--- config.mk ---
export PLATFORM = asap7
export DESIGN_NAME = fetch_sequencer
export DESIGN_NICKNAME = d
export VERILOG_FILES = /design/src/rtl/fetch_sequencer.sv
export SDC_FILE = /design/constraint.sdc
export NUM_CORES = 1
export LEC_CHECK = 0
export BUFFER_PORTS_ARGS = -buffer_cell BUFx2_ASAP7_75t_R
export CAP_MARGIN = 15
export CELL_PAD_IN_SITES_DETAIL_PLACEMENT = 1
export CELL_PAD_IN_SITES_GLOBAL_PLACEMENT = 1
export CORE_MARGIN = 1.2
export CORE_UTILIZATION = 29
export CORNER = TC
export CTS_CLUSTER_DIAMETER = 20
export DETAILED_ROUTE_END_ITERATION = 7
export HOLD_SLACK_MARGIN = 8.0
export PLACE_DENSITY = 0.62
export SLEW_MARGIN = 30
export SYNTH_ARGS = -nofsm -noshare
export SYNTH_HDL_FRONTEND = slang
export SYNTH_SLANG_ARGS = --single-unit
export TNS_END_PERCENT = 1
--- constraint.sdc ---
# times in ps, capacitances in fF
create_clock -name clk -period 250 [get_ports clk]
set_input_delay 62.5 -clock clk [delete_from_list [all_inputs] [get_ports clk]]
set_output_delay 62.5 -clock clk [all_outputs]
set_load 3 [all_outputs]
--- src/rtl/fetch_sequencer.sv ---
// Purpose: program counter and fetch controller; drives the ROM address and issues instructions to execute.
// Latency: one cycle from linenumber to instr; one instruction per cycle while running with instr_ready high.
// Backpressure: instr/pc hold while instr_valid & !instr_ready; linenumber does not advance until the handshake.
module fetch_sequencer #(
    parameter int ADDR_W    = 8,
    parameter int RESET_PC  = 0,
    parameter int LAST_ADDR = 64
) (
    input  logic              clk,
    input  logic              rst,
    input  logic              run,
    input  logic              step,
    output logic [ADDR_W-1:0] linenumber,
    input  logic [7:0]        rom_data,
    output logic [7:0]        instr,
    output logic              instr_valid,
    input  logic              instr_ready,
    output logic [ADDR_W-1:0] pc,
    input  logic              redirect_valid,
    input  logic [ADDR_W-1:0] redirect_target,
    output logic              halted
);

    typedef enum logic [1:0] {
        IDLE  = 2'd0,
        ISSUE = 2'd1,
        HALT  = 2'd2
    } state_t;

    localparam logic [ADDR_W-1:0] LAST_A  = ADDR_W'(LAST_ADDR);
    localparam logic [ADDR_W-1:0] RESET_A = ADDR_W'(RESET_PC);

    state_t state;
    logic   single_step;
    logic   step_q;
    logic   step_rise;

    // Sequential address with wrap from the last valid ROM line back to 0.
    function automatic logic [ADDR_W-1:0] next_addr(input logic [ADDR_W-1:0] a);
        return (a == LAST_A) ? '0 : a + 1'b1;
    endfunction

    // A step held for several cycles must fetch only once, even when execute
    // accepts immediately and the block is back in IDLE before step drops,
    // so only the rising edge of step starts a single-step fetch.
    assign step_rise = step & ~step_q;

    // Fetch FSM: redirect/halt first, then idle start or issue handshake.
    always_ff @(posedge clk) begin
        if (!rst) begin
            state       <= IDLE;
            linenumber  <= RESET_A;
            instr       <= 8'h00;
            pc          <= RESET_A;
            instr_valid <= 1'b0;
            halted      <= 1'b0;
            single_step <= 1'b0;
            step_q      <= 1'b0;
        end else begin
            step_q <= step;
            if (state == HALT) begin
                // Frozen until reset.
                instr_valid <= 1'b0;
                halted      <= 1'b1;
            end else if (redirect_valid) begin
                // Pending instruction is discarded; a same-cycle handshake
                // has already consumed it, and no new fetch is started.
                instr_valid <= 1'b0;
                single_step <= 1'b0;
                if (redirect_target <= LAST_A) begin
                    linenumber <= redirect_target;
                    state      <= IDLE;
                end else begin
                    halted <= 1'b1;
                    state  <= HALT;
                end
            end else begin
                case (state)
                    IDLE: begin
                        if (run || step_rise) begin
                            instr       <= rom_data;
                            pc          <= linenumber;
                            instr_valid <= 1'b1;
                            linenumber  <= next_addr(linenumber);
                            single_step <= ~run;
                            state       <= ISSUE;
                        end
                    end
                    ISSUE: begin
                        if (instr_ready) begin
                            if (run && !single_step) begin
                                instr       <= rom_data;
                                pc          <= linenumber;
                                instr_valid <= 1'b1;
                                linenumber  <= next_addr(linenumber);
                            end else begin
                                instr_valid <= 1'b0;
                                single_step <= 1'b0;
                                state       <= IDLE;
                            end
                        end
                    end
                    default: begin
                        state <= IDLE;
                    end
                endcase
            end
        end
    end

endmodule
==> impl_metrics.ini, run 1 <==
[routing]
dr_total_vias = 1717
length_of_the_first_detailed_routing_pass_in_iterations = 3
routed.top_layer = M5
postRouteAntennaNets = 0
dr_vias_cell = 5.67
detailroute.wirelength.m3_um = 208
first_iter_violations = 54
wl_m2_um = 231
postRouteWirelength_um = 501
wl_per_cell_um = 1.65
drt_drc_violations_left = 0
m4WireLength_um = 40

[place]
place.gp.congestion = 0.497
portBuffers = 47
post-place-cells = 293
dp_hpwl_um = 389
place_area_um2 = 28.1

[setup_path]
crit-reg2reg-capture = linenumber[0]
worst-path-max-fanout = 6
regToRegSetupSlack_ps = -2
r2r_start = state[0]
r2r.worst_path.cells = 6
worstSetupPathType = flip-flop to flip-flop
cp.arrival_ps = 291
worst_setup_path_start_kind = flip-flop
end_kind = flip-flop
timing.critical_path.required_ps = 289

[logic_synthesis]
mean_instance_size_in_the_synthesized_netlist_um2 = 0.127
synth-warning-count = 1
post_synth_inst_count = 175
post-synth-top-count-cell = INVx1_ASAP7_75t_R
seq_area_frac_synth_pct = 39.5
synth.cell_area_um2 = 22.1
synth.ff_latch_count = 30
async_reset_ff_share_pct = 0
post_synth_num_cell_types = 24
synth_fp_nets = 197
synthTopCellsByArea = DFFHQNx1_ASAP7_75t_R, OA211x2_ASAP7_75t_R, AO21x1_ASAP7_75t_R
cell_type_with_the_highest_aggregate_area_in_the_netlist = DFFHQNx1_ASAP7_75t_R
synth_top_flop_cell = DFFHQNx1_ASAP7_75t_R
netlist.area_leader.share_pct = 39.5
ys_top_cells_by_count = INVx1_ASAP7_75t_R, DFFHQNx1_ASAP7_75t_R, AO21x1_ASAP7_75t_R, OA211x2_ASAP7_75t_R, NAND2x1_ASAP7_75t_R

[finish]
final-seq-area_um2 = 8.75
nFillCells = 493
layout.cells.non_filler = 303
final_instance_area_um2 = 29.0
area_growth_syn_to_layout_pct = 31.1
diodes = 0
layout-drive-gt1-share_pct = 51.9
fin_nets = 262
multi_input_area_um2 = 11.0

[power]
fin_total_pwr_w = 0.000366
power.density_nw_per_um2 = 12600
total_leakage_power_nw = 25.4
max-vdd-ir-drop_mv = 2.37

[sta]
layout_min_cycle_time_ps = 252
timing.max_slew.rel_slack_pct = 71.4
fin_tns_setup_ps = -2.06
layout_skew_ps = 4.60
worst-slew-pin-transition_ps = 91.6
final_critical_path_setup_slack_ps = -1.59
setup_viol = 2
unrepaired_setup_endpoints_after_global_routing = true
hold_viol_final = 0
ratio_of_final_minimum_period_to_clock_period_pct = 101
slew_violations = 0
max_freq_mhz = 3970

[clock_network]
cts_root_buf = BUFx2_ASAP7_75t_R
tritoncts.num_buffers = 5
cts_sinks = 30
worst_setup_hold_path_clk_slew_ps = 31
worst_skew_pair.late_latency_ps = 51
tritoncts = built
clock_path_buffers = 2
cts_max_level = 2

[grt]
grt_start_max_net_pins = 29
grt_usage_pct = 5.22
grt_pass1_wl_um = 826
grt_pass1_vias = 1781
grt_remaining_overflow = 0

[min_path]
hold_path_startpoint = step
worst_hold_path.endpoint = step_q
hold_path_class = input pin to flip-flop
min_delay_path_depth = 2

[run]
max_cap_violations = 0

[run_status]
outcome = finished with violations
violations = setup timing

[die]
fp.dieH_um = 11.1
floorplan.initialDensity_pct = 30.4
pin_count = 48
die_w_um = 11.1
coreArea_um2 = 72.8
rows = 31
die_footprint_um2 = 124
[area by class of cell]
type,instances,area share [%]
clock buffer,6,1.66
clock inverter,2,0.502
inverter,31,4.77
multi-input combinational,104,37.8
sequential,30,30.1
tap,62,6.23
timing repair buffer,68,18.9
[repair_timing]
action	in CTS	in global routing
endpoints found under the setup margin	7	10
setup buffers	0	2
resized for setup	1	7
hold buffers	0	0
pin swaps	0	3
[report_power, final]
group          switching (W)  internal, W  leakage [nW]
Sequential        0.00000612     0.000159          6.74
Clock              0.0000521    0.0000309         0.631
Combinational      0.0000573    0.0000609          18.0
Total               0.000116     0.000251          25.4
[registers in the layout, summed over array words and instances (netlist names)]
name / cells
step_q: 1
state: 2
halted: 1
linenumber: 8
single_step: 1
pc: 8
instr_valid: 1
instr: 8
[routing by layer]
metal	up-vias	GRT usage (%)
M1	732	-
M3	67	9.31
M6	0	0
M4	19	2.24
M2	899	12.0
M7	-	0
M5	0	1.98
[kinds of logic after synthesis]
kind of cell | Yosys count | synth area share [%]
buffers and inverters | 41 | 11.0
flip-flops | 30 | 39.5
XOR/XNOR | 4 | 2.90
AO/OA/AOI/OAI | 65 | 31.6
AND/OR/NAND/NOR | 35 | 15.0
[worst max-delay path, stage by stage, from the launching register on]
cell	delay [ps]
DFFHQNx1_ASAP7_75t_R	74
BUFx3_ASAP7_75t_R	29
AO211x2_ASAP7_75t_R	26
AO221x2_ASAP7_75t_R	43
BUFx3_ASAP7_75t_R	28
NAND2x1_ASAP7_75t_R	12
AND3x2_ASAP7_75t_R	27
[stage by stage]
step / utilization, % / hold slack (ps) / setup WS (ps)
after detailed placement: 38.6 / 68.1 / -31.9
after CTS: 39.5 / 28.9 / 0.361
final: 39.9 / 30.3 / -1.59
after floorplan: - / 69.5 / -6.39
after global placement: 38.6 / 68.3 / -30.7
after global routing: 39.9 / 26.8 / -7.84
[placed cells by master (no fill, tap or decap), types with 3 or more instances in the layout]
cell type / netlist / final
BUFx6f_ASAP7_75t_R: 2 / 3
XNOR2x2_ASAP7_75t_R: 3 / 3
OR3x1_ASAP7_75t_R: 3 / 3
OA21x2_ASAP7_75t_R: 6 / 6
OR2x2_ASAP7_75t_R: 3 / 3
NAND2x1_ASAP7_75t_R: 9 / 9
OR4x1_ASAP7_75t_R: 5 / 5
DFFHQNx1_ASAP7_75t_R: 30 / 30
AND2x2_ASAP7_75t_R: 8 / 8
INVx1_ASAP7_75t_R: 31 / 29
AO21x1_ASAP7_75t_R: 24 / 24
AOI21x1_ASAP7_75t_R: 6 / 6
OA211x2_ASAP7_75t_R: 21 / 21
BUFx3_ASAP7_75t_R: 1 / 21
BUFx2_ASAP7_75t_R: 6 / 49
OR5x1_ASAP7_75t_R: 3 / 3
OAI21x1_ASAP7_75t_R: 4 / 4
[worst max path at each step]
| stage | startpoint | to | slack (ps) | cells after the start |
|---|---|---|---|---|
| after floorplan | redirect_target[7] | linenumber[6] | -6 | 7 |
| after global placement | redirect_target[7] | linenumber[0] | -31 | 7 |
| after detailed placement | redirect_target[7] | linenumber[0] | -32 | 7 |
| after CTS | state[0] | linenumber[0] | 0.4 | 6 |
| after global routing | state[0] | linenumber[0] | -8 | 6 |
| final | state[0] | linenumber[0] | -2 | 6 |
(Power assumes the default switching activity.)
==> run 2: changes to the inputs <==
--- a/config.mk
+++ b/config.mk
@@ -18,2 +18,3 @@
 export PLACE_DENSITY = 0.62
+export RECOVER_POWER = 25
 export SLEW_MARGIN = 30
==> constraint.sdc (replaced) <==
# times in ps, capacitances in fF
create_clock -name clk -period 209 [get_ports clk]
set_input_delay 10.45 -clock clk [delete_from_list [all_inputs] [get_ports clk]]
set_output_delay 10.45 -clock clk [all_outputs]
set_load 3 [all_outputs]
==> impl_metrics.ini, run 2 (synthesis gave the netlist of run 1 again) <==
[setup_path]
worst-path-max-fanout = 7
regToRegSetupSlack_ps = -40
crit-reg2reg-capture = linenumber[6]
critical_path.max_stage_delay_ps = 60
cp.arrival_ps = 287
end_kind = flip-flop
worstSetupPathType = flip-flop to flip-flop
worst_setup_path_start_kind = flip-flop
timing.critical_path.slowest_stage_cell = DFFHQNx1_ASAP7_75t_R
crit_path_cell_trace = BUFx3 -> AOI21x1 -> AO211x2 -> AO221x2 -> BUFx6f -> OAI21x1 -> AND3x2
timing.critical_path.required_ps = 247
r2r.worst_path.cells = 7
r2r_start = state[0]

[finish]
most_common_library_cell_in_the_layout_ignoring_fill_and_taps = BUFx2_ASAP7_75t_R
area_growth_syn_to_layout_pct = 44.0
final_instance_area_um2 = 31.9
commonest_non_fill_non_tap_cells_in_the_layout = BUFx2_ASAP7_75t_R, INVx1_ASAP7_75t_R, DFFHQNx1_ASAP7_75t_R
top_regs = instr x8, linenumber x8, pc x8
diodes = 0
layout-drive-gt1-share_pct = 57.3
fin_nets = 295

[run_status]
outcome = finished with violations
violations = setup timing

[die]
coreArea_um2 = 72.8
pin_count = 48
die_w_um = 11.1
fp.dieH_um = 11.1
die_footprint_um2 = 124
rows = 31
floorplan.initialDensity_pct = 30.4

[place]
place.gp.congestion = 0.500
portBuffers = 47
dp_hpwl_um = 392
place_area_um2 = 29.0

[min_path]
worst_hold_path.endpoint = single_step
hold_path_startpoint = run
hold_path_class = input pin to flip-flop
min_delay_path_depth = 4

[sta]
timing.max_slew.rel_slack_pct = 72.4
slew_violations = 0
max_freq_mhz = 4010
unrepaired_setup_endpoints_after_global_routing = true
ratio_of_final_minimum_period_to_clock_period_pct = 119
layout_skew_ps = 3.81
worst-slew-pin-transition_ps = 88.5
layout_min_cycle_time_ps = 249
hold_viol_final = 0
fin_tns_setup_ps = -522
setup_viol = 26
final_critical_path_setup_slack_ps = -40.1

[routing]
dr_vias_cell = 5.64
drt_drc_violations_left = 0
postRouteWirelength_um = 547
dr_total_vias = 1894
length_of_the_first_detailed_routing_pass_in_iterations = 2
wl_per_cell_um = 1.63
postRouteAntennaNets = 0
first_iter_violations = 71

[power]
power.density_nw_per_um2 = 15100
max-vdd-ir-drop_mv = 2.71
total_leakage_power_nw = 29.0

[clock_network]
cts_root_buf = BUFx2_ASAP7_75t_R
cts_max_level = 2
cts_sinks = 30
worst_skew_pair.late_latency_ps = 50
clock_path_buffers = 2
tritoncts.num_buffers = 5
worst_setup_hold_path_clk_slew_ps = 30
tritoncts = built

[grt]
grt_pass1_vias = 1904
grt_remaining_overflow = 0
grt_usage_pct = 5.61
grt_start_max_net_pins = 29
grt_pass1_wl_um = 888

[run]
max_cap_violations = 0
run 2: changes by cell type in the layout (fill, tap and decap cells not counted):
| cell | previous run | this run |
|---|---|---|
| BUFx3_ASAP7_75t_R | 21 | 28 |
| BUFx2_ASAP7_75t_R | 49 | 72 |
| INVx1_ASAP7_75t_R | 29 | 30 |
| INVx3_ASAP7_75t_R | 2 | 1 |
| AO21x1_ASAP7_75t_R | 24 | 23 |
| BUFx10_ASAP7_75t_R | 0 | 2 |
| NOR2x1_ASAP7_75t_R | 0 | 1 |
| NOR2x2_ASAP7_75t_R | 1 | 2 |
| AO21x2_ASAP7_75t_R | 0 | 1 |
| INVx2_ASAP7_75t_R | 2 | 1 |
run 2: report_power, final:
group	internal (W)	leakage [nW]	switching [W]
clock	0.0000662	1.03	0.0000618
sequential	0.000190	6.74	0.00000659
combinational	0.0000833	21.2	0.0000741
total	0.000340	29.0	0.000142
run 2: final cells by class:
cell class,instances,area (um2)
fill,512,40.9
sequential,30,8.75
multi-input combinational,106,11.2
inverter,31,1.37
clock inverter,1,0.0729
clock buffer,7,0.773
tap,62,1.81
timing repair buffer,99,7.89
run 2: metal layers:
layer	GRT usage (%)	vias up	share of wire, %	wire (um)
M7	0	-	0	0
M6	0	0	0	0
M5	1.92	0	3.8	21
M4	2.05	21	6.9	38
M3	10.3	70	43	234
M2	13.2	1003	46	252
M1	-	800	-	-
run 2: timing repair:
item                                    in CTS  in global routing
endpoints found under the hold margin       11                  0
hold buffers                                20                  0
setup buffers                                2                  0
gates cloned                                 2                  0
resized for setup                            5                  3
endpoints found under the setup margin      26                 27
pin swaps                                    4                  3
run 2: worst max-delay path by stage:
stage                         from       endpoint  slack [ps]
after floorplan           state[0]  linenumber[6]         -38
after global placement    state[0]  linenumber[0]         -44
after detailed placement  state[0]  linenumber[0]         -48
after CTS                 state[0]  linenumber[6]         -39
after global routing      state[0]  linenumber[6]         -48
final                     state[0]  linenumber[6]         -40
run 2: metrics by stage:
step / power [W] / hold slack [ps] / instances / utilization [%] / worst slack, ps
2_1_floorplan: 0.000304 / 17.5 / 175 / - / -38.3
3_3_place_gp: 0.000350 / 37.5 / 304 / 39.9 / -44.4
3_5_place_dp: 0.000351 / 37.6 / 304 / 39.9 / -48.2
4_1_cts: 0.000486 / 9.28 / 336 / 43.8 / -39.1
5_1_grt: 0.000500 / 8.21 / 336 / 43.8 / -48.1
6_report: 0.000482 / 11.6 / 336 / 43.8 / -40.1
run 2: worst max-delay path: cells and delay by family, from the launching register on:
kind	cells	cell delay [ps]
buf+inv	2	51
simple gates	1	28
flops	1	60
compound gates	4	97
==> run 3: changes to the inputs <==
--- a/config.mk
+++ b/config.mk
@@ -17,2 +17,3 @@
 export HOLD_SLACK_MARGIN = 8.0
+export MAX_ROUTING_LAYER = M5
 export PLACE_DENSITY = 0.62
==> constraint.sdc (replaced) <==
# times in ps, capacitances in fF
create_clock -name clk -period 209 [get_ports clk]
set_input_delay 20.9 -clock clk [delete_from_list [all_inputs] [get_ports clk]]
set_output_delay 20.9 -clock clk [all_outputs]
set_load 3 [all_outputs]
==> impl_metrics.ini, run 3 (synthesis gave the netlist of run 1 again) <==
[grt]
grt_pass1_vias = 1833
grt_usage_pct = 7.20
grt_pass1_wl_um = 879
grt_remaining_overflow = 0
grt_start_max_net_pins = 29

[power]
power.density_nw_per_um2 = 15300
total_leakage_power_nw = 28.4
fin_total_pwr_w = 0.000477
max-vdd-ir-drop_mv = 2.69

[die]
rows = 31
die_footprint_um2 = 124
coreArea_um2 = 72.8
die_w_um = 11.1
floorplan.initialDensity_pct = 30.4
pin_count = 48
fp.dieH_um = 11.1

[sta]
setup_viol = 26
finalHoldWorstSlack_ps = 14.2
hold_viol_final = 0
slew_violations = 0
unrepaired_setup_endpoints_after_global_routing = true
worst-slew-pin-transition_ps = 90.1
final_critical_path_setup_slack_ps = -35.7
layout_min_cycle_time_ps = 245
layout_skew_ps = 5.27
ratio_of_final_minimum_period_to_clock_period_pct = 117
max_freq_mhz = 4090
timing.max_slew.rel_slack_pct = 71.8

[routing]
dr_total_vias = 1911
drt_drc_violations_left = 0
wl_per_cell_um = 1.70
postRouteAntennaNets = 0
first_iter_violations = 37
length_of_the_first_detailed_routing_pass_in_iterations = 2
postRouteWirelength_um = 554
dr_vias_cell = 5.88

[setup_path]
timing.critical_path.required_ps = 245
end_kind = flip-flop
worst-path-max-fanout = 6
r2r_start = state[0]
worst_setup_path_start_kind = flip-flop
cp.arrival_ps = 281
regToRegSetupSlack_ps = -36
crit-reg2reg-capture = linenumber[3]
worstSetupPathType = flip-flop to flip-flop
r2r.worst_path.cells = 6

[min_path]
min_delay_path_depth = 5
worst_hold_path.endpoint = state[0]
hold_path_startpoint = instr_ready
hold_path_class = input pin to flip-flop

[finish]
fin_nets = 285
commonest_non_fill_non_tap_cells_in_the_layout = BUFx2_ASAP7_75t_R, INVx1_ASAP7_75t_R, DFFHQNx1_ASAP7_75t_R
area_growth_syn_to_layout_pct = 41.1
diodes = 0
most_common_library_cell_in_the_layout_ignoring_fill_and_taps = BUFx2_ASAP7_75t_R
top_regs = instr x8, linenumber x8, pc x8
layout.cells.non_filler = 325
layout-drive-gt1-share_pct = 55.9

[place]
post-place-cells = 304
place.gp.congestion = 0.547
portBuffers = 47
dp_hpwl_um = 402

[clock_network]
tritoncts = built
cts_sinks = 30
worst_skew_pair.late_latency_ps = 50
worst_setup_hold_path_clk_slew_ps = 28
tritoncts.num_buffers = 5
cts_max_level = 2
cts_root_buf = BUFx2_ASAP7_75t_R
clock_path_buffers = 2

[run]
max_cap_violations = 0

[run_status]
violations = setup timing
outcome = finished with violations
## run 3: cell types whose count changed in the layout (fill, tap and decap cells not counted), sizes merged
cell / before / now
BUF: 106 / 96
INV: 32 / 31
## run 3: critical path, cell delays in order, from the launching register on
cell and delay (ps):
DFFHQNx1_ASAP7_75t_R 70, BUFx3_ASAP7_75t_R 29, AO211x2_ASAP7_75t_R 25, AO221x2_ASAP7_75t_R 44, BUFx6f_ASAP7_75t_R 26, OAI21x1_ASAP7_75t_R 11
OA211x2_ASAP7_75t_R 26
## run 3: layout make-up
class | count | area [um2]
timing repair buffer | 89 | 7.26
fill | 499 | 41.5
multi-input combinational | 106 | 11.3
sequential | 30 | 8.75
clock buffer | 7 | 0.773
inverter | 31 | 1.37
tap | 62 | 1.81
## run 3: per-layer routing
metal / up-vias / part of all wire, % / wire length, um / global-route usage, %
M7: - / 0 / 0 / -
M6: 0 / 0 / 0 / -
M5: 0 / 3.2 / 18 / 1.88
M4: 19 / 5.8 / 32 / 1.53
M3: 74 / 44 / 242 / 10.4
M2: 1039 / 47 / 260 / 13.1
M1: 779 / - / - / -
## run 3: metrics by stage
stage	setup TNS (ps)	setup slack (ps)	utilization (%)	instance area, um2
finish	-793	-35.7	42.9	31.2
floorplan	-549	-38.3	-	22.1
detailed placement	-1087	-49.6	39.9	29.0
global route	-951	-42.2	42.9	31.2
CTS	-797	-35.9	42.8	31.1
global placement	-1009	-44.6	39.9	29.0
## run 3: worst max path at each step
stage                         from       endpoint  slack (ps)  cells past startpoint
final                     state[0]  linenumber[3]         -36                      6
after global routing      state[0]  linenumber[6]         -42                      6
after CTS                 state[0]  linenumber[3]         -36                      6
after detailed placement  state[0]  linenumber[0]         -50                      6
after global placement    state[0]  linenumber[0]         -45                      6
after floorplan           state[0]  linenumber[6]         -38                      8
## run 3: power breakdown
part           switching [W]  internal, W  total (W)  leakage [nW]
clock              0.0000581    0.0000643   0.000122         0.955
sequential        0.00000701     0.000190   0.000197          6.74
combinational      0.0000741    0.0000836   0.000158          20.7
## run 3: what timing repair did
action,4_1_cts,5_1_grt
setup endpoints to repair,27,28
pin swaps,16,5
setup buffers,1,0
endpoints found under the hold margin,10,0
gates cloned,2,0
resized for setup,9,3
hold buffers,11,0
